The PDK used here is ASAP7 with modified .lib files: the timing, capacitance and power values were changed, while the .lef, .gds and wire RC files are unchanged. All results below are for the modified .lib, and differ from what the original PDK gives.

`src/rtl/main_control_fsm.sv`:
```
// Multicycle main control FSM for the RV32 core: sequences fetch/decode/execute/
// memory/writeback, drives ALUOP into the ALU decoder and the datapath selects/enables.
`timescale 1ns/1ps
module main_control_fsm #(
  parameter logic [2:0] ALUOP_ADD   = 3'b000,
  parameter logic [2:0] ALUOP_SUB   = 3'b001,
  parameter logic [2:0] ALUOP_FUNCT = 3'b111
) (
  input  logic       clk,
  input  logic       rst_n,
  input  logic [6:0] op,
  input  logic       Zero,
  input  logic       mem_ready,
  output logic [2:0] ALUOP,
  output logic [1:0] ALUSrcA,
  output logic [1:0] ALUSrcB,
  output logic [1:0] ResultSrc,
  output logic       AdrSrc,
  output logic [1:0] ImmSrc,
  output logic       IRWrite,
  output logic       PCWrite,
  output logic       RegWrite,
  output logic       MemWrite,
  output logic       illegal_op,
  output logic       instr_done,
  output logic [3:0] state
);

  localparam logic [6:0] OP_LW   = 7'b0000011;
  localparam logic [6:0] OP_SW   = 7'b0100011;
  localparam logic [6:0] OP_R    = 7'b0110011;
  localparam logic [6:0] OP_I    = 7'b0010011;
  localparam logic [6:0] OP_BEQ  = 7'b1100011;
  localparam logic [6:0] OP_JAL  = 7'b1101111;

  typedef enum logic [3:0] {
    S_FETCH    = 4'd0,
    S_DECODE   = 4'd1,
    S_MEMADR   = 4'd2,
    S_MEMREAD  = 4'd3,
    S_MEMWB    = 4'd4,
    S_MEMWRITE = 4'd5,
    S_EXECUTER = 4'd6,
    S_EXECUTEI = 4'd7,
    S_ALUWB    = 4'd8,
    S_BEQ      = 4'd9,
    S_JAL      = 4'd10
  } state_t;

  state_t state_r;
  state_t state_nxt;

  // State register
  always_ff @(posedge clk or negedge rst_n) begin
    if (!rst_n) state_r <= S_FETCH;
    else        state_r <= state_nxt;
  end

  assign state = 4'(state_r);

  // Next-state and control decode
  always_comb begin
    state_nxt  = S_FETCH;
    ALUOP      = ALUOP_ADD;
    ALUSrcA    = 2'b00;
    ALUSrcB    = 2'b00;
    ResultSrc  = 2'b00;
    AdrSrc     = 1'b0;
    ImmSrc     = 2'b00;
    IRWrite    = 1'b0;
    PCWrite    = 1'b0;
    RegWrite   = 1'b0;
    MemWrite   = 1'b0;
    illegal_op = 1'b0;
    instr_done = 1'b0;

    case (op)
      OP_SW:   ImmSrc = 2'b01;
      OP_BEQ:  ImmSrc = 2'b10;
      OP_JAL:  ImmSrc = 2'b11;
      default: ImmSrc = 2'b00;
    endcase

    case (state_r)
      S_FETCH: begin
        ALUSrcB   = 2'b10;
        ResultSrc = 2'b10;
        IRWrite   = mem_ready;
        PCWrite   = mem_ready;
        state_nxt = mem_ready ? S_DECODE : S_FETCH;
      end
      S_DECODE: begin
        ALUSrcA = 2'b01;
        ALUSrcB = 2'b01;
        case (op)
          OP_LW, OP_SW: state_nxt = S_MEMADR;
          OP_R:         state_nxt = S_EXECUTER;
          OP_I:         state_nxt = S_EXECUTEI;
          OP_BEQ:       state_nxt = S_BEQ;
          OP_JAL:       state_nxt = S_JAL;
          default: begin
            state_nxt  = S_FETCH;
            illegal_op = 1'b1;
            instr_done = 1'b1;
          end
        endcase
      end
      S_MEMADR: begin
        ALUSrcA   = 2'b10;
        ALUSrcB   = 2'b01;
        state_nxt = (op == OP_LW) ? S_MEMREAD : S_MEMWRITE;
      end
      S_MEMREAD: begin
        AdrSrc    = 1'b1;
        state_nxt = mem_ready ? S_MEMWB : S_MEMREAD;
      end
      S_MEMWB: begin
        ResultSrc  = 2'b01;
        RegWrite   = 1'b1;
        instr_done = 1'b1;
      end
      S_MEMWRITE: begin
        AdrSrc     = 1'b1;
        MemWrite   = 1'b1;
        instr_done = mem_ready;
        state_nxt  = mem_ready ? S_FETCH : S_MEMWRITE;
      end
      S_EXECUTER: begin
        ALUSrcA   = 2'b10;
        ALUOP     = ALUOP_FUNCT;
        state_nxt = S_ALUWB;
      end
      S_EXECUTEI: begin
        ALUSrcA   = 2'b10;
        ALUSrcB   = 2'b01;
        ALUOP     = ALUOP_FUNCT;
        state_nxt = S_ALUWB;
      end
      S_ALUWB: begin
        RegWrite   = 1'b1;
        instr_done = 1'b1;
      end
      S_BEQ: begin
        ALUSrcA    = 2'b10;
        ALUOP      = ALUOP_SUB;
        PCWrite    = Zero;
        instr_done = 1'b1;
      end
      S_JAL: begin
        ALUSrcA   = 2'b01;
        ALUSrcB   = 2'b10;
        PCWrite   = 1'b1;
        state_nxt = S_ALUWB;
      end
      default: state_nxt = S_FETCH;
    endcase

    // Reset must kill every enable at once, including the mem_ready-driven ones in FETCH
    if (!rst_n) begin
      IRWrite    = 1'b0;
      PCWrite    = 1'b0;
      RegWrite   = 1'b0;
      MemWrite   = 1'b0;
      illegal_op = 1'b0;
      instr_done = 1'b0;
    end
  end

endmodule

```
`config.mk`:
```
export PLATFORM = asap7
export DESIGN_NAME = main_control_fsm
export DESIGN_NICKNAME = d
export VERILOG_FILES = /design/src/rtl/main_control_fsm.sv
export SDC_FILE = /design/constraint.sdc
export NUM_CORES = 1
export LEC_CHECK = 0
export BUFFER_PORTS_ARGS = -buffer_cell BUFx2_ASAP7_75t_R
export CAP_MARGIN = 20
export CORE_MARGIN = 1.5
export CORE_UTILIZATION = 47
export CORNER = TC
export CTS_BUF_LIST = BUFx8_ASAP7_75t_R BUFx16f_ASAP7_75t_R
export DETAILED_ROUTE_END_ITERATION = 16
export PLACE_DENSITY = 0.8
export SYNTH_ARGS = -nofsm -noshare
export SYNTH_HDL_FRONTEND = slang
export SYNTH_SLANG_ARGS = --single-unit
export TC_NLDM_LIB_FILES = /design/modified/asap7sc7p5t_AO_RVT_TT_nldm_211120.lib /design/modified/asap7sc7p5t_INVBUF_RVT_TT_nldm_220122.lib /design/modified/asap7sc7p5t_OA_RVT_TT_nldm_211120.lib /design/modified/asap7sc7p5t_SIMPLE_RVT_TT_nldm_211120.lib /design/modified/asap7sc7p5t_SEQ_RVT_TT_nldm_220123.lib
export TNS_END_PERCENT = 30
```
`constraint.sdc`:
```
# times in ps, capacitances in fF
create_clock -name clk -period 240 [get_ports clk]
set_input_delay 12 -clock clk [delete_from_list [all_inputs] [get_ports clk]]
set_output_delay 12 -clock clk [all_outputs]
set_load 1 [all_outputs]
```
`asap7_excerpts/config.mk`:
```
# Some lines of asap7/config.mk
# The design's config.mk overrides what is set with ?=.
export DONT_USE_CELLS          = *x1p*_ASAP7* *xp*_ASAP7*
export DONT_USE_CELLS          += SDF* ICG*
export PLACE_DENSITY ?= 0.60
export MIN_ROUTING_LAYER       ?= M2
export MIN_CLK_ROUTING_LAYER   ?= M4
export MAX_ROUTING_LAYER       ?= M7
```
`asap7_excerpts/tech.lef`:
```
# Some lines of asap7/lef/asap7_tech_1x_201209.lef
LAYER M1
  TYPE ROUTING ;
  DIRECTION VERTICAL ;
  PITCH 0.036 ;
  WIDTH 0.018 ;
END M1
LAYER M2
  TYPE ROUTING ;
  DIRECTION HORIZONTAL ;
  WIDTH 0.018 ;
  PITCH 0.045 0.036 ;
END M2
LAYER M3
  TYPE ROUTING ;
  DIRECTION VERTICAL ;
  PITCH 0.036 ;
  WIDTH 0.018 ;
END M3
LAYER M4
  TYPE ROUTING ;
  DIRECTION HORIZONTAL ;
  PITCH 0.048 ;
  WIDTH 0.024 ;
END M4
LAYER M5
  TYPE ROUTING ;
  DIRECTION VERTICAL ;
  PITCH 0.048 ;
  WIDTH 0.024 ;
END M5
LAYER M6
  TYPE ROUTING ;
  DIRECTION HORIZONTAL ;
  PITCH 0.064 ;
  WIDTH 0.032 ;
END M6
LAYER M7
  TYPE ROUTING ;
  DIRECTION VERTICAL ;
  PITCH 0.064 ;
  WIDTH 0.032 ;
  TYPE ROUTING ;
  DIRECTION VERTICAL ;
END M7
# Some lines of asap7/lef/asap7sc7p5t_28_R_1x_220121a.lef
SITE asap7sc7p5t
  CLASS CORE ;
  SIZE 0.054 BY 0.270 ;
END asap7sc7p5t
```
`asap7_excerpts/setRC.tcl`:
```
# Some lines of asap7/setRC.tcl
# kohm/um and fF/um, for estimates until the routed wires are extracted.
set_layer_rc -layer M2 -resistance 4.62311E-02 -capacitance 1.84542E-01
set_layer_rc -layer M3 -resistance 3.63251E-02 -capacitance 1.53955E-01
set_layer_rc -layer M4 -resistance 2.03083E-02 -capacitance 1.89434E-01
set_layer_rc -layer M5 -resistance 1.93005E-02 -capacitance 1.71593E-01
set_layer_rc -layer M6 -resistance 1.18619E-02 -capacitance 1.76146E-01
set_layer_rc -layer M7 -resistance 1.25311E-02 -capacitance 1.47030E-01
set_wire_rc -signal -resistance 3.23151E-02 -capacitance 1.73323E-01
set_wire_rc -clock -resistance 5.13971E-02 -capacitance 1.44549E-01
```
`asap7_excerpts/modified/cells.lib`:
```
/* modified .lib: these are not the original PDK's values */
/* Excerpt of the modified library that the flow read. Cells: for some kinds of gate, the type with
   the most instances after synthesis of the first run. It also covers part of the worst setup path
   after synthesis of the first run. Some of that path's arcs have their delay table, with only the
   index points near the path's slews and loads. Where several tables fit an arc's edges, the
   slowest sets its delay; tables that set no delay on this path are left out. The other tables are
   samples, cut to their first index points. All files have the units and conditions of the first.
   Other cells, attributes and tables are omitted. */
/* /design/modified/asap7sc7p5t_AO_RVT_TT_nldm_211120.lib (modified) */
library (asap7sc7p5t_AO_RVT_TT_nldm_211120) {
  delay_model : table_lookup;
  capacitive_load_unit (1,ff);
  leakage_power_unit : "1pW";
  time_unit : "1ps";
  voltage_unit : "1V";
  nom_voltage : 0.7;
  lu_table_template (delay_template_7x7_x1) {
    variable_1 : input_net_transition;
    variable_2 : total_output_net_capacitance;
  }
  power_lut_template (power_template_7x7_x1) {
    variable_1 : input_transition_time;
    variable_2 : total_output_net_capacitance;
  }
  cell (AO21x1_ASAP7_75t_R) {
    area : 0.08748;
    leakage_power () {
      value : 117.693;
    }
    pin (Y) {
      direction : output;
      function : "(A1 * A2) + (B)";
      max_capacitance : 46.08;
      internal_power () {
        related_pin : "B";
        when : "(!A1 * !A2)";
        rise_power (power_template_7x7_x1) {
          index_1 ("5, 10");
          index_2 ("0.72, 1.44");
          values ( \
            "0.141501, 0.147176", \
            "0.135677, 0.141032" \
          );
        }
      }
    }
    pin (A1) {
      direction : input;
      capacitance : 0.505983;
      rise_capacitance : 0.505983;
      fall_capacitance : 0.498206;
    }
    pin (A2) {
      direction : input;
      capacitance : 0.518718;
      rise_capacitance : 0.518718;
      fall_capacitance : 0.518345;
    }
    pin (B) {
      direction : input;
      capacitance : 0.519371;
      rise_capacitance : 0.513704;
      fall_capacitance : 0.519371;
    }
  }
  cell (AO221x1_ASAP7_75t_R) {
    area : 0.1458;
    pin (Y) {
      direction : output;
      function : "(A1 * A2) + (B1 * B2) + (C)";
      max_capacitance : 46.08;
      timing () {
        related_pin : "C";
        timing_sense : positive_unate;
        timing_type : combinational;
        when : "(A1 * !A2 * !B1 * !B2)";
        cell_rise (delay_template_7x7_x1) {
          index_1 ("10, 20");
          index_2 ("0.72, 1.44");
          values ( \
            "15.6314, 18.2271", \
            "18.3204, 20.903" \
          );
        }
      }
    }
    pin (A1) {
      direction : input;
      capacitance : 0.429438;
      rise_capacitance : 0.423078;
      fall_capacitance : 0.429438;
    }
    pin (A2) {
      direction : input;
      capacitance : 0.398221;
      rise_capacitance : 0.396207;
      fall_capacitance : 0.398221;
    }
    pin (B1) {
      direction : input;
      capacitance : 0.471231;
      rise_capacitance : 0.471057;
      fall_capacitance : 0.471231;
    }
    pin (B2) {
      direction : input;
      capacitance : 0.441308;
      rise_capacitance : 0.441308;
      fall_capacitance : 0.436259;
    }
    pin (C) {
      direction : input;
      capacitance : 0.438309;
      rise_capacitance : 0.432479;
      fall_capacitance : 0.438309;
    }
  }
}
/* /design/modified/asap7sc7p5t_INVBUF_RVT_TT_nldm_220122.lib (modified) */
library (asap7sc7p5t_INVBUF_RVT_TT_nldm_211120) {
  lu_table_template (delay_template_7x7_x1) {
    variable_1 : input_net_transition;
    variable_2 : total_output_net_capacitance;
  }
  cell (BUFx2_ASAP7_75t_R) {
    area : 0.0729;
    leakage_power () {
      value : 75.0343;
    }
    pin (Y) {
      direction : output;
      function : "A";
      max_capacitance : 92.16;
      timing () {
        related_pin : "A";
        timing_sense : positive_unate;
        timing_type : combinational;
        cell_rise (delay_template_7x7_x1) {
          index_1 ("5, 10, 20");
          index_2 ("1.44, 2.88");
          values ( \
            "13.5399, 16.1908", \
            "14.9612, 17.5564", \
            "17.5441, 20.1569" \
          );
        }
      }
    }
    pin (A) {
      direction : input;
      capacitance : 0.678534;
      rise_capacitance : 0.678534;
      fall_capacitance : 0.678472;
    }
  }
  cell (INVx1_ASAP7_75t_R) {
    area : 0.04374;
    leakage_power () {
      value : 40.4155;
    }
    pin (Y) {
      direction : output;
      function : "!A";
      max_capacitance : 46.08;
    }
    pin (A) {
      direction : input;
      capacitance : 0.700519;
      rise_capacitance : 0.700519;
      fall_capacitance : 0.700201;
    }
  }
  cell (INVx2_ASAP7_75t_R) {
    area : 0.05832;
    pin (Y) {
      direction : output;
      function : "!A";
      max_capacitance : 92.16;
      timing () {
        related_pin : "A";
        timing_sense : negative_unate;
        timing_type : combinational;
        cell_rise (delay_template_7x7_x1) {
          index_1 ("20, 40, 80, 160");
          index_2 ("1.44, 2.88, 5.76");
          values ( \
            "10.0743, 13.4855, 18.9103", \
            "13.5307, 18.276, 25.3082", \
            "18.2227, 24.7908, 34.6713", \
            "24.5943, 33.6567, 47.5593" \
          );
        }
      }
    }
    pin (A) {
      direction : input;
      capacitance : 1.34788;
      rise_capacitance : 1.34788;
      fall_capacitance : 1.34652;
    }
  }
}
/* /design/modified/asap7sc7p5t_OA_RVT_TT_nldm_211120.lib (modified) */
library (asap7sc7p5t_OA_RVT_TT_nldm_211120) {
  lu_table_template (delay_template_7x7_x1) {
    variable_1 : input_net_transition;
    variable_2 : total_output_net_capacitance;
  }
  cell (OA211x2_ASAP7_75t_R) {
    area : 0.11664;
    leakage_power () {
      value : 153.693;
    }
    pin (Y) {
      direction : output;
      function : "(A1 * B * C) + (A2 * B * C)";
      max_capacitance : 92.16;
      timing () {
        related_pin : "A1";
        timing_sense : positive_unate;
        timing_type : combinational;
        cell_rise (delay_template_7x7_x1) {
          index_1 ("5, 10, 20");
          index_2 ("1.44, 2.88");
          values ( \
            "29.6961, 34.4221", \
            "31.2866, 36.0185", \
            "34.7804, 39.4952" \
          );
        }
      }
    }
    pin (A1) {
      direction : input;
      capacitance : 0.463687;
      rise_capacitance : 0.458967;
      fall_capacitance : 0.463687;
    }
    pin (A2) {
      direction : input;
      capacitance : 0.491063;
      rise_capacitance : 0.490818;
      fall_capacitance : 0.491063;
    }
    pin (B) {
      direction : input;
      capacitance : 0.374121;
      rise_capacitance : 0.374121;
      fall_capacitance : 0.368172;
    }
    pin (C) {
      direction : input;
      capacitance : 0.384231;
      rise_capacitance : 0.384231;
      fall_capacitance : 0.376063;
    }
  }
}
/* /design/modified/asap7sc7p5t_SIMPLE_RVT_TT_nldm_211120.lib (modified) */
library (asap7sc7p5t_SIMPLE_RVT_TT_nldm_211120) {
  lu_table_template (delay_template_7x7_x1) {
    variable_1 : input_net_transition;
    variable_2 : total_output_net_capacitance;
  }
  power_lut_template (power_template_7x7_x1) {
    variable_1 : input_transition_time;
    variable_2 : total_output_net_capacitance;
  }
  cell (AND3x1_ASAP7_75t_R) {
    area : 0.08748;
    leakage_power () {
      value : 53.4028;
    }
    pin (Y) {
      direction : output;
      function : "(A * B * C)";
      max_capacitance : 46.08;
      internal_power () {
        related_pin : "C";
        rise_power (power_template_7x7_x1) {
          index_1 ("5, 10");
          index_2 ("0.72, 1.44");
          values ( \
            "0.112495, 0.117402", \
            "0.108796, 0.113478" \
          );
        }
      }
    }
    pin (A) {
      direction : input;
      capacitance : 0.62514;
      rise_capacitance : 0.624448;
      fall_capacitance : 0.62514;
    }
    pin (B) {
      direction : input;
      capacitance : 0.586196;
      rise_capacitance : 0.586196;
      fall_capacitance : 0.573567;
    }
    pin (C) {
      direction : input;
      capacitance : 0.585427;
      rise_capacitance : 0.585427;
      fall_capacitance : 0.571634;
    }
  }
  cell (AND4x1_ASAP7_75t_R) {
    area : 0.10206;
    pin (Y) {
      direction : output;
      function : "(A * B * C * D)";
      max_capacitance : 46.08;
      timing () {
        related_pin : "D";
        timing_sense : positive_unate;
        timing_type : combinational;
        cell_rise (delay_template_7x7_x1) {
          index_1 ("20, 40");
          index_2 ("0.72, 1.44, 2.88, 5.76");
          values ( \
            "36.2226, 40.9157, 48.7989, 62.673", \
            "39.1615, 43.9167, 51.8274, 65.7328" \
          );
        }
      }
    }
    pin (A) {
      direction : input;
      capacitance : 0.630297;
      rise_capacitance : 0.629071;
      fall_capacitance : 0.630297;
    }
    pin (B) {
      direction : input;
      capacitance : 0.585672;
      rise_capacitance : 0.585672;
      fall_capacitance : 0.573639;
    }
    pin (C) {
      direction : input;
      capacitance : 0.582262;
      rise_capacitance : 0.582262;
      fall_capacitance : 0.568255;
    }
    pin (D) {
      direction : input;
      capacitance : 0.601846;
      rise_capacitance : 0.601846;
      fall_capacitance : 0.58809;
    }
  }
  cell (NAND2x1_ASAP7_75t_R) {
    area : 0.08748;
    leakage_power () {
      value : 43.793;
    }
    pin (Y) {
      direction : output;
      function : "(!A) + (!B)";
      max_capacitance : 46.08;
      timing () {
        related_pin : "A";
        timing_sense : negative_unate;
        timing_type : combinational;
        cell_rise (delay_template_7x7_x1) {
          index_1 ("5, 10, 20");
          index_2 ("0.72, 1.44");
          values ( \
            "6.64134, 8.53843", \
            "7.7392, 9.69856", \
            "10.0804, 12.0029" \
          );
        }
      }
    }
    pin (A) {
      direction : input;
      capacitance : 1.24763;
      rise_capacitance : 1.24763;
      fall_capacitance : 1.202;
    }
    pin (B) {
      direction : input;
      capacitance : 1.24782;
      rise_capacitance : 1.24594;
      fall_capacitance : 1.24782;
    }
  }
  cell (NOR2x1_ASAP7_75t_R) {
    area : 0.08748;
    leakage_power () {
      value : 46.7758;
    }
    pin (Y) {
      direction : output;
      function : "(!A * !B)";
      max_capacitance : 46.08;
      timing () {
        related_pin : "A";
        timing_sense : negative_unate;
        timing_type : combinational;
        cell_rise (delay_template_7x7_x1) {
          index_1 ("5, 10, 20");
          index_2 ("0.72, 1.44, 2.88");
          values ( \
            "6.64724, 8.65669, 12.6153", \
            "7.72415, 9.74946, 13.7287", \
            "9.43397, 11.6876, 15.6882" \
          );
        }
      }
    }
    pin (A) {
      direction : input;
      capacitance : 0.86117;
      rise_capacitance : 0.828819;
      fall_capacitance : 0.86117;
    }
    pin (B) {
      direction : input;
      capacitance : 0.874775;
      rise_capacitance : 0.874775;
      fall_capacitance : 0.872651;
    }
  }
  cell (OR5x1_ASAP7_75t_R) {
    area : 0.11664;
    leakage_power () {
      value : 43.7886;
    }
    pin (Y) {
      direction : output;
      function : "(A) + (B) + (C) + (D) + (E)";
      max_capacitance : 46.08;
      timing () {
        related_pin : "A";
        timing_sense : positive_unate;
        timing_type : combinational;
        cell_rise (delay_template_7x7_x1) {
          index_1 ("5, 10");
          index_2 ("0.72, 1.44, 2.88");
          values ( \
            "16.7067, 19.9758, 25.9796", \
            "18.4556, 21.6988, 27.685" \
          );
        }
      }
    }
    pin (A) {
      direction : input;
      capacitance : 0.444328;
      rise_capacitance : 0.444328;
      fall_capacitance : 0.443155;
    }
    pin (B) {
      direction : input;
      capacitance : 0.403914;
      rise_capacitance : 0.394014;
      fall_capacitance : 0.403914;
    }
    pin (C) {
      direction : input;
      capacitance : 0.402485;
      rise_capacitance : 0.392302;
      fall_capacitance : 0.402485;
    }
    pin (D) {
      direction : input;
      capacitance : 0.403027;
      rise_capacitance : 0.393055;
      fall_capacitance : 0.403027;
    }
    pin (E) {
      direction : input;
      capacitance : 0.435112;
      rise_capacitance : 0.424418;
      fall_capacitance : 0.435112;
    }
  }
  cell (TIEHIx1_ASAP7_75t_R) {
    area : 0.04374;
    leakage_power () {
      value : 0.429648;
    }
    pin (H) {
      direction : output;
      function : "1";
    }
  }
  cell (XOR2x2_ASAP7_75t_R) {
    area : 0.16038;
    leakage_power () {
      value : 193.829;
    }
    pin (Y) {
      direction : output;
      function : "(A * !B) + (!A * B)";
      max_capacitance : 92.16;
      timing () {
        related_pin : "A";
        timing_sense : positive_unate;
        timing_type : combinational;
        when : "!B";
        cell_rise (delay_template_7x7_x1) {
          index_1 ("5, 10");
          index_2 ("1.44, 2.88");
          values ( \
            "15.4542, 18.0752", \
            "16.2635, 18.8827" \
          );
        }
      }
    }
    pin (A) {
      direction : input;
      capacitance : 0.976087;
      rise_capacitance : 0.889496;
      fall_capacitance : 0.976087;
    }
    pin (B) {
      direction : input;
      capacitance : 1.03035;
      rise_capacitance : 1.03035;
      fall_capacitance : 1.0222;
    }
  }
}
/* /design/modified/asap7sc7p5t_SEQ_RVT_TT_nldm_220123.lib (modified) */
library (asap7sc7p5t_SEQ_RVT_TT_nldm_220123) {
  lu_table_template (delay_template_7x7) {
    variable_1 : input_net_transition;
    variable_2 : total_output_net_capacitance;
  }
  power_lut_template (passive_power_template_7x1) {
    variable_1 : input_transition_time;
  }
  cell (DFFASRHQNx1_ASAP7_75t_R) {
    area : 0.37908;
    leakage_power () {
      value : 294.326;
    }
    pin (QN) {
      direction : output;
      function : "IQN";
      max_capacitance : 46.08;
      timing () {
        related_pin : "CLK";
        timing_sense : non_unate;
        timing_type : rising_edge;
        cell_fall (delay_template_7x7) {
          index_1 ("5, 10");
          index_2 ("1.44, 2.88, 5.76, 11.52");
          values ( \
            "43.0184, 49.7399, 59.6775, 75.6724", \
            "44.2948, 51.0196, 60.9571, 76.9556" \
          );
        }
      }
    }
    pin (CLK) {
      direction : input;
      capacitance : 0.527705;
      rise_capacitance : 0.527705;
      fall_capacitance : 0.525649;
      internal_power () {
        when : "(!D * !RESETN * !SETN * !QN)";
        rise_power (passive_power_template_7x1) {
          index_1 ("5, 10, 20");
          values ( \
            "0.309736, 0.306365, 0.300704" \
          );
        }
      }
    }
    pin (D) {
      direction : input;
      capacitance : 0.640314;
      rise_capacitance : 0.640314;
      fall_capacitance : 0.636981;
    }
    pin (RESETN) {
      direction : input;
      capacitance : 0.843361;
      rise_capacitance : 0.843361;
      fall_capacitance : 0.840549;
    }
    pin (SETN) {
      direction : input;
      capacitance : 1.23057;
      rise_capacitance : 1.22805;
      fall_capacitance : 1.23057;
    }
    ff (IQN,IQNN) {
      clear : "!SETN";
      clocked_on : "CLK";
      next_state : "!D";
      preset : "!RESETN";
    }
  }
}
```
(results with the modified .lib)
The excerpt's cells in the synthesized netlist of the first run
Instances and area
  AND3x1: count 11, area 0.962 um^2
  AO21x1: count 8, area 0.700 um^2
  AND4x1: count 6, area 0.612 um^2
  BUFx2: count 6, area 0.437 um^2
  INVx1: count 6, area 0.262 um^2
  DFFASRHQNx1: count 4, area 1.516 um^2
  NOR2x1: count 4, area 0.350 um^2
  INVx2: count 3, area 0.175 um^2
  XOR2x2: count 2, area 0.321 um^2
  OA211x2: count 2, area 0.233 um^2
  OR5x1: count 2, area 0.233 um^2
  NAND2x1: count 2, area 0.175 um^2
  AO221x1: count 1, area 0.146 um^2
  TIEHIx1: count 1, area 0.044 um^2
  types not in the excerpt (11): count 22, area 2.654 um^2
  total: count 80, area 8.821 um^2

Worst setup path after synthesis of the first run, arc by arc
No wires, ideal clock.
Start of the path
  path kind: reg2reg
  clock arrival at the launching flip-flop: 0.0 ps
Arc by arc
  DFFASRHQNx1: arc CLK to QN, transitions rise to fall, input slew 0.0 ps, load capacitance 5.42 fF, arc delay 57.2 ps, output arrival 57.2 ps
  INVx2: arc A to Y, transitions fall to rise, input slew 40.2 ps, load capacitance 4.87 fF, arc delay 23.2 ps, output arrival 80.4 ps
  AND4x1: arc D to Y, transitions rise to rise, input slew 27.4 ps, load capacitance 2.06 fF, arc delay 45.4 ps, output arrival 125.8 ps
  AND4x1: arc D to Y, transitions rise to rise, input slew 30.2 ps, load capacitance 0.43 fF, arc delay 35.8 ps, output arrival 161.7 ps
  AO221x1: arc C to Y, transitions rise to rise, input slew 14.5 ps, load capacitance 0.64 fF, arc delay 16.6 ps, output arrival 178.2 ps
End of the path
  arrival: 178.2 ps
  data required time: 225.7 ps
  setup slack: 47.5 ps

(results with the modified .lib)
==> results of run 1 <==
==> cell type report <==
cell class	count	area, sq um
tie	4	0.175
tap	30	0.875
inverter	9	0.437
sequential	4	1.52
fill	122	4.61
timing repair buffer	40	3.00
clock buffer	3	0.525
multi-input combinational	59	6.36
==> layer usage <==
layer  GRT usage, %  share of wire, %
M6                0                 0
M4             1.77                11
M3             10.5                46
M2             13.8                39
M7                0                 0
M5             2.37               4.3
==> cells in the mapped netlist <==
cell,count
AND3x1,11
AO21x1,8
AND2x2,6
AND4x1,6
BUFx2,6
INVx1,6
AO32x1,5
DFFASRHQNx1,4
NOR2x1,4
INVx2,3
NAND2x1,2
OA211x2,2
OA21x2,2
OR2x2,2
OR5x1,2
XOR2x2,2
AND2x4,1
AND3x2,1
AND5x2,1
AO221x1,1
BUFx3,1
NOR3x2,1
OR3x1,1
TIEHIx1,1
XNOR2x2,1
==> logic make-up after synthesis <==
kind of cell	after synthesis
xor+xnor	3
buf+inv	16
simple gates	38
other cells	1
flops	4
compound gates	18
==> placed cells by master, fill, tap and decap left out, types with 3 or more instances in the layout <==
cell	instances
BUFx2	34
AND3x1	11
AO21x1	8
INVx1	6
AND4x1	6
BUFx3	6
AND2x2	5
AO32x1	5
NOR2x1	4
DFFASRHQNx1	4
TIEHIx1	4
INVx2	3
BUFx8	3
==> through the flow <==
stage,cells,total power [mW],setup slack [ps]
6_report,149,0.114,1.15
5_1_grt,149,0.116,-0.882
4_1_cts,146,0.113,0.664
3_5_place_dp,141,0.0519,35.3
3_3_place_gp,141,0.0518,35.1
2_1_floorplan,83,0.0388,47.5
==> power by group <==
part	total [mW]	internal [mW]	leakage (nW)	switching, mW
combinational	0.0372	0.0202	7.08	0.0170
clock	0.0604	0.0489	0.394	0.0115
sequential	0.0159	0.0152	0.609	0.000730
total	0.114	0.0843	8.08	0.0293
==> what timing repair did <==
action | 4_1_cts | 5_1_grt
setup endpoints to repair | 0 | 2
setup buffers | 0 | 3
hold endpoints to repair | 4 | 0
gates resized for setup | 0 | 1
hold buffers | 2 | 0
==> worst register-to-register path, stage by stage, from the launching register on <==
cell and delay, ps:
DFFASRHQNx1 62, INVx2 26, AND4x1 51, AND4x1 38, AO221x1 17
==> final timing paths <==
check	from	endpoint
max	state[1]	instr_done
min	rst_n	state[3]
max reg2reg	state[1]	state[1]
min reg2reg	state[2]	state[3]
max in group asynchronous	rst_n	state[1]
min in group clk	op[4]	state[2]
==> results.toml, run 1 <==
[sta]
worstMarginPinSlew_ps = 58.4
setup_viol = 0
tns_ps = 0
hold_violations = 0
drv_slew = 0
finClkSkew_ps = 0.455
rsz0062_at_grt = "true"
max_freq_ghz = 4.19
period_needed_ps = 239
relSlewSlack_pct = 81.8
fin_crit_sh_pct = 99.5
whs_ps = 9.58

[synth]
synth_comb_area_leader = "simple AND/OR/NAND/NOR gates"
synth.avg_cell_area_sq_um = 0.110
synthCells = 80
yosysSeqAreaShare_pct = 17.2
ys_ff_latch = 4
synth_fa_ha_area_share_pct = 0
synth_xor_area_share_pct = 5.45
synth_compound_area_share_pct = 21.2
synth_top_cell_by_area = "DFFASRHQNx1"
ys_warn_count = 1
synth.distinct_cells = 25
netlist_area_sq_um = 8.82
synth_top_area_share_pct = 17.2
synthSimpleGateAreaFrac_pct = 44.8
yosys-top-cells-area = "DFFASRHQNx1 17%, AND3x1 11%, AO21x1 7.9%"

[global_route]
track_usage_pct = 5.80
grt_max_degree = 11
grt_pass1_wl_microns = 402
grt_pass1_vias = 851
gr-total-overflow = 0

[critical_path]
cp.depth = 4
crit_chain = "AND2x2 > OA211x2 > OR3x1 > BUFx2"
r2r_setup_slack_ps = 33
rr_worst_depth = 4
path_class = "flip-flop to output port"
slowest_stage = "DFFASRHQNx1"
critPathArrivalTime_ps = 227
path_buf_inv = 1
slowest_delay_ps = 62
crit_required_ps = 228
cp-end-kind = "output port"
cp-start-kind = "flip-flop"
crit_family = "simple AND/OR/NAND/NOR gates"
critPathMaxFanout = 7

[final_layout]
layout.nets = 132
fin_area_sq_um = 12.9
drive_gt1_share_pct = 54.6
finish.utilization_pct = 73.7
n_antenna_cell = 0
syn_to_final_growth_pct = 46.1
largest_reg_flops = 4

[place]
routabilityCongestion = 0.519
place_area_sq_um = 11.9
port_buffers = 32
hpwl_microns = 199

[routing]
post_drt_wl_per_cell_microns = 1.70
m4WireLength_microns = 27
ant_nets = 0
dr.pass1.iters = 2
wl_m2_microns = 99
wl_microns = 254
drc = 0
via_per_inst = 6.42
num_vias = 956
wl_m3_microns = 116
drtIter0Drc = 16

[clock_tree]
cts_tree = "done"
htreeDepth = 1
path_clk_slew_ps = 7
clkLatencyLatePin_ps = 32
cts-root-buf = "BUFx8"
cts.sinks = 4
clock_path_buffers = 2
cts_buffers = 3

[floorplanning]
num_io_pins = 33
fp-row-count = 15
dieArea_sq_um = 53.8
die_h_microns = 7.33
die_w_microns = 7.33
core_region_area_sq_um = 17.5
start_util_pct = 50.4

[power_and_ir_drop]
power_density_nw_per_um2 = 8810
p_leak_nw = 8.08
vdd_drop_max_v = 0.00348

[run_status]
status = "finished, final reports clean"

[flow_run]
maxCapViolCount = 0

[hold_path]
min_path_type = "input pin to async pin"
No activity file was read; power rests on OpenSTA's default activity.
==> run 2: changes to the inputs <==
--- a/config.mk
+++ b/config.mk
@@ -5,14 +5,15 @@
 export SDC_FILE = /design/constraint.sdc
 export NUM_CORES = 1
 export LEC_CHECK = 0
-export BUFFER_PORTS_ARGS = -buffer_cell BUFx2_ASAP7_75t_R
 export CAP_MARGIN = 20
-export CORE_MARGIN = 1.5
-export CORE_UTILIZATION = 47
+export CORE_AREA = 0.8 0.8 4.9 5.1
 export CORNER = TC
 export CTS_BUF_LIST = BUFx8_ASAP7_75t_R BUFx16f_ASAP7_75t_R
 export DETAILED_ROUTE_END_ITERATION = 16
-export PLACE_DENSITY = 0.8
+export DIE_AREA = 0 0 5.7 5.9
+export DONT_BUFFER_PORTS = 1
+export GPL_TIMING_DRIVEN = 0
+export PLACE_DENSITY = 0.72
 export SYNTH_ARGS = -nofsm -noshare
 export SYNTH_HDL_FRONTEND = slang
 export SYNTH_SLANG_ARGS = --single-unit
(results with the modified .lib)
==> run 2 against run 1 <==
  * Worst setup slack gained 16 ps
  * Final area decreased by 17%
  * Non-clock buffer count fell by 29
  * Count of clock-buffer cells in the layout is the same
  * Via count decreased by 17%
  * Largest cell class unchanged
==> results.toml, run 2 (synthesis gave the netlist of run 1 again) <==
[run_status]
status = "finished, final reports clean"

[critical_path]
critPathMaxFanout = 7
timing.rr.start = "state[1]"
slowest_stage = "DFFASRHQNx1"
slowest_delay_ps = 61
cp-start-kind = "flip-flop"
crit_chain = "AND2x2 > OA211x2 > OR3x1"
critPathArrivalTime_ps = 211
crit_path_start = "state[1]"
crit_required_ps = 228
path_class = "flip-flop to output port"
cp-end-kind = "output port"

[place]
hpwl_microns = 159
placedCellCount = 113
routabilityCongestion = 0.538
port_buffers = 0

[routing]
dr.pass1.iters = 3
drc = 0
via_per_inst = 6.62
post_drt_wl_per_cell_microns = 1.67
wl_m2_microns = 63
top_layer_used = "M5"
num_vias = 794
ant_nets = 0
m4WireLength_microns = 27
wl_microns = 200
drtIter0Drc = 36
wl_m3_microns = 96

[floorplanning]
dieArea_sq_um = 33.6
fp-row-count = 15
die_h_microns = 5.90
num_io_pins = 33
start_util_pct = 53.8
core_region_area_sq_um = 16.4
die_w_microns = 5.70

[global_route]
grt_pass1_vias = 741
grt_pass1_wl_microns = 328
grt_max_degree = 11
gr-total-overflow = 0
track_usage_pct = 7.51

[clock_tree]
hold_buffers = 4
path_clk_slew_ps = 7
cts_buffers = 3
cts.sinks = 4
clkLatencyLatePin_ps = 32
cts_resized = 0
cts-root-buf = "BUFx8"
cts_setup_buffers = 0
clock_path_buffers = 2
htreeDepth = 1
cts_tree = "done"

[sta]
worstMarginPinSlew_ps = 55.8
drv_slew = 0
fin_crit_sh_pct = 93.0
rsz0062_at_grt = "false"
relSlewSlack_pct = 82.6
hold_violations = 0
max_freq_ghz = 4.48
tns_ps = 0
setup_viol = 0
period_needed_ps = 223
finClkSkew_ps = 0.465

[final_layout]
final_common_cell = "AND3x1"
multi_input_comb_area_sq_um = 6.30
syn_to_final_growth_pct = 20.7
n_antenna_cell = 0
final.fill_count = 109
drive_gt1_share_pct = 40.0
largest_reg_flops = 4
final_cell_mix = "11 x AND3x1, 10 x BUFx2, 8 x AO21x1"
final_cells = 120
final-seq-area_sq_um = 1.52
layout.nets = 103

[power_and_ir_drop]
power_density_nw_per_um2 = 9490
p_leak_nw = 6.18
vdd_drop_max_v = 0.00296

[hold_path]
min_path_type = "input pin to async pin"

[flow_run]
maxCapViolCount = 0
-- run 2: cell count changes in the layout (fill, tap and decap cells not counted) --
cell	change
BUFx2	-24
BUFx3	-5
AND2x2	+1
AND2x4	-1
-- run 2: power breakdown --
group / internal (mW) / switching (mW) / total, mW / leakage [nW]
Sequential: 0.0152 / 0.000959 / 0.0161 / 0.609
Combinational: 0.0141 / 0.0119 / 0.0260 / 5.18
Clock: 0.0488 / 0.0100 / 0.0589 / 0.394
-- run 2: path summary, 6_finish.rpt --
check | slack (ps) | endpoint | cells past startpoint
min in group clk | 9 | state[1] | 3
min | 2 | state[2] | 3
max reg2reg | 31 | state[1] | 4
max in group asynchronous | 228 | state[3] | 3
min reg2reg | 85 | state[2] | 3
max | 17 | instr_done | 3
-- run 2: critical path, delay by kind of cell (launching register included) --
kind	cells	cell delay [ps]
AO/OA/AOI/OAI	1	45
flip-flops	1	61
AND/OR/NAND/NOR	2	72
-- run 2: final cells by class --
type	count	area share, %
tap	30	8.22
sequential	4	14.2
clock buffer	3	4.93
timing repair buffer	4	2.74
tie	4	1.64
buffer	7	4.93
inverter	9	4.11
multi-input combinational	59	59.2
-- run 2: per-stage QoR --
step           util, %  total power, mW  setup WS [ps]  cell area (sq um)  hold slack, ps
6_report          64.9            0.101           16.9               10.6            1.64
3_5_place_dp      59.9           0.0406           35.1               9.83           -3.34
4_1_cts           64.9            0.101           17.8               10.6            1.66
3_3_place_gp      59.9           0.0404           33.8               9.83           -3.33
5_1_grt           64.9            0.104           11.3               10.6            2.52
2_1_floorplan        -           0.0388           47.5               8.95           -3.66
-- run 2: layer usage --
metal	global-route usage, %	vias to the layer above
M1	-	305
M4	3.69	21
M2	14.2	400
M5	2.76	0
M7	0	-
M3	15.9	68
M6	0	0
==> run 3: changes to the inputs <==
--- a/config.mk
+++ b/config.mk
@@ -6,11 +6,11 @@
 export NUM_CORES = 1
 export LEC_CHECK = 0
 export CAP_MARGIN = 20
-export CORE_AREA = 0.8 0.8 4.9 5.1
+export CORE_AREA = 1 1 5.1 5.3
 export CORNER = TC
 export CTS_BUF_LIST = BUFx8_ASAP7_75t_R BUFx16f_ASAP7_75t_R
 export DETAILED_ROUTE_END_ITERATION = 16
-export DIE_AREA = 0 0 5.7 5.9
+export DIE_AREA = 0 0 6.1 6.3
 export DONT_BUFFER_PORTS = 1
 export GPL_TIMING_DRIVEN = 0
 export PLACE_DENSITY = 0.72
(results with the modified .lib)
==> run 3 against run 2 <==
  * Worst hold slack worse by 0.57 ps
  * Clock power hardly changed
  * Sequential cell count stayed put
  * Worst setup slack worse by 0.071 ps
  * Sequential power hardly changed
  * Fmax hardly changed
  * First-iteration DRC count is 25% higher
  * Core utilization stayed put
  * Die area is 14% higher
  * Largest cell class unchanged
  * Non-clock buffer count stayed put
  * Sequential share of layout area stayed put
  * Combinational power hardly changed
==> results.toml, run 3 (synthesis gave the netlist of run 1 again) <==
[run_status]
status = "finished, final reports clean"

[final_layout]
n_antenna_cell = 0
largest_reg_flops = 4
layout.nets = 103
final_common_cell = "AND3x1"
syn_to_final_growth_pct = 20.7
final_cell_mix = "11 x AND3x1, 10 x BUFx2, 8 x AO21x1"
final_cells = 120
drive_gt1_share_pct = 40.0

[flow_run]
maxCapViolCount = 0

[critical_path]
rr_worst_depth = 4
r2r_end = "state[1]"
critPathMaxFanout = 7
r2r_setup_slack_ps = 31
critPathArrivalTime_ps = 211
timing.rr.start = "state[1]"
path_class = "flip-flop to output port"
cp-end-kind = "output port"
crit_required_ps = 228
cp-start-kind = "flip-flop"

[power_and_ir_drop]
p_leak_nw = 6.18
vdd_drop_max_v = 0.00345
power_density_nw_per_um2 = 9520

[place]
hpwl_microns = 164
routabilityCongestion = 0.505
port_buffers = 0
placedCellCount = 113

[floorplanning]
start_util_pct = 53.8
die_h_microns = 6.30
dieArea_sq_um = 38.4
fp-row-count = 15
num_io_pins = 33
core_region_area_sq_um = 16.4
die_w_microns = 6.10

[global_route]
grt_pass1_wl_microns = 331
busiest_layer = "M2"
track_usage_pct = 6.60
grt_max_degree = 11
gr-total-overflow = 0
grt_pass1_vias = 732
m3_usage_pct = 11.4
grt_util_m4_pct = 3.78
grtUsagem2_pct = 13.9

[sta]
hold_violations = 0
setup_viol = 0
tns_ps = 0
finClkSkew_ps = 0.381
rsz0062_at_grt = "false"
fin_crit_sh_pct = 93.0
max_freq_ghz = 4.48
relSlewSlack_pct = 82.5
drv_slew = 0
period_needed_ps = 223
worstMarginPinSlew_ps = 56.0

[routing]
post_drt_wl_per_cell_microns = 1.76
m4WireLength_microns = 37
num_vias = 836
wl_microns = 211
via_per_inst = 6.97
drtIter0Drc = 45
ant_nets = 0
drc = 0
wl_m3_microns = 90
dr.pass1.iters = 4
wl_m2_microns = 67

[clock_tree]
clock_path_buffers = 2
cts_tree = "done"
cts_buffers = 3
path_clk_slew_ps = 7
cts-root-buf = "BUFx8"
clkLatencyLatePin_ps = 32
cts.sinks = 4
cts_resized = 0
hold_buffers = 4
cts_setup_buffers = 0
htreeDepth = 1

[hold_path]
min_path_type = "input pin to async pin"
[run 3: per-stage QoR]
stage | instance area (sq um) | util (%) | setup WS, ps | hold slack [ps] | power [mW]
after floorplan | 8.95 | - | 47.5 | -3.66 | 0.0388
after global placement | 9.83 | 59.9 | 33.4 | -3.46 | 0.0406
after detailed placement | 9.83 | 59.9 | 32.0 | -3.47 | 0.0408
after CTS | 10.6 | 64.9 | 17.2 | 1.33 | 0.101
after global routing | 10.6 | 64.9 | 14.4 | 1.90 | 0.104
final | 10.6 | 64.9 | 16.8 | 1.07 | 0.101
[run 3: cell type report]
class	instances	area, sq um
buffer	7	0.525
clock buffer	3	0.525
fill	97	5.76
inverter	9	0.437
multi-input combinational	59	6.30
sequential	4	1.52
tap	30	0.875
tie	4	0.175
timing repair buffer	4	0.292
[run 3: layer usage]
layer	share of wire, %	vias up
M4	18	17
M1	-	305
M5	7.6	0
M2	32	424
M6	0	0
M7	0	-
M3	43	90
[run 3: critical path, stage by stage, from the launching register on]
cell	delay, ps
DFFASRHQNx1	61
AND2x2	40
OA211x2	45
OR3x1	32
[run 3: worst max-delay path by stage]
stage                        start    endpoint  slack [ps]  cells past startpoint
after floorplan           state[1]    state[1]          47                      4
after global placement    state[1]    state[1]          33                      4
after detailed placement  state[1]    state[1]          32                      4
after CTS                 state[1]  instr_done          17                      3
after global routing      state[1]  instr_done          14                      3
final                     state[1]  instr_done          17                      3
[run 3: power breakdown]
part	internal, mW	switching, mW	leakage (nW)
Clock	0.0488	0.0102	0.394
Combinational	0.0141	0.0121	5.18
Sequential	0.0152	0.000955	0.609
Total	0.0781	0.0233	6.18
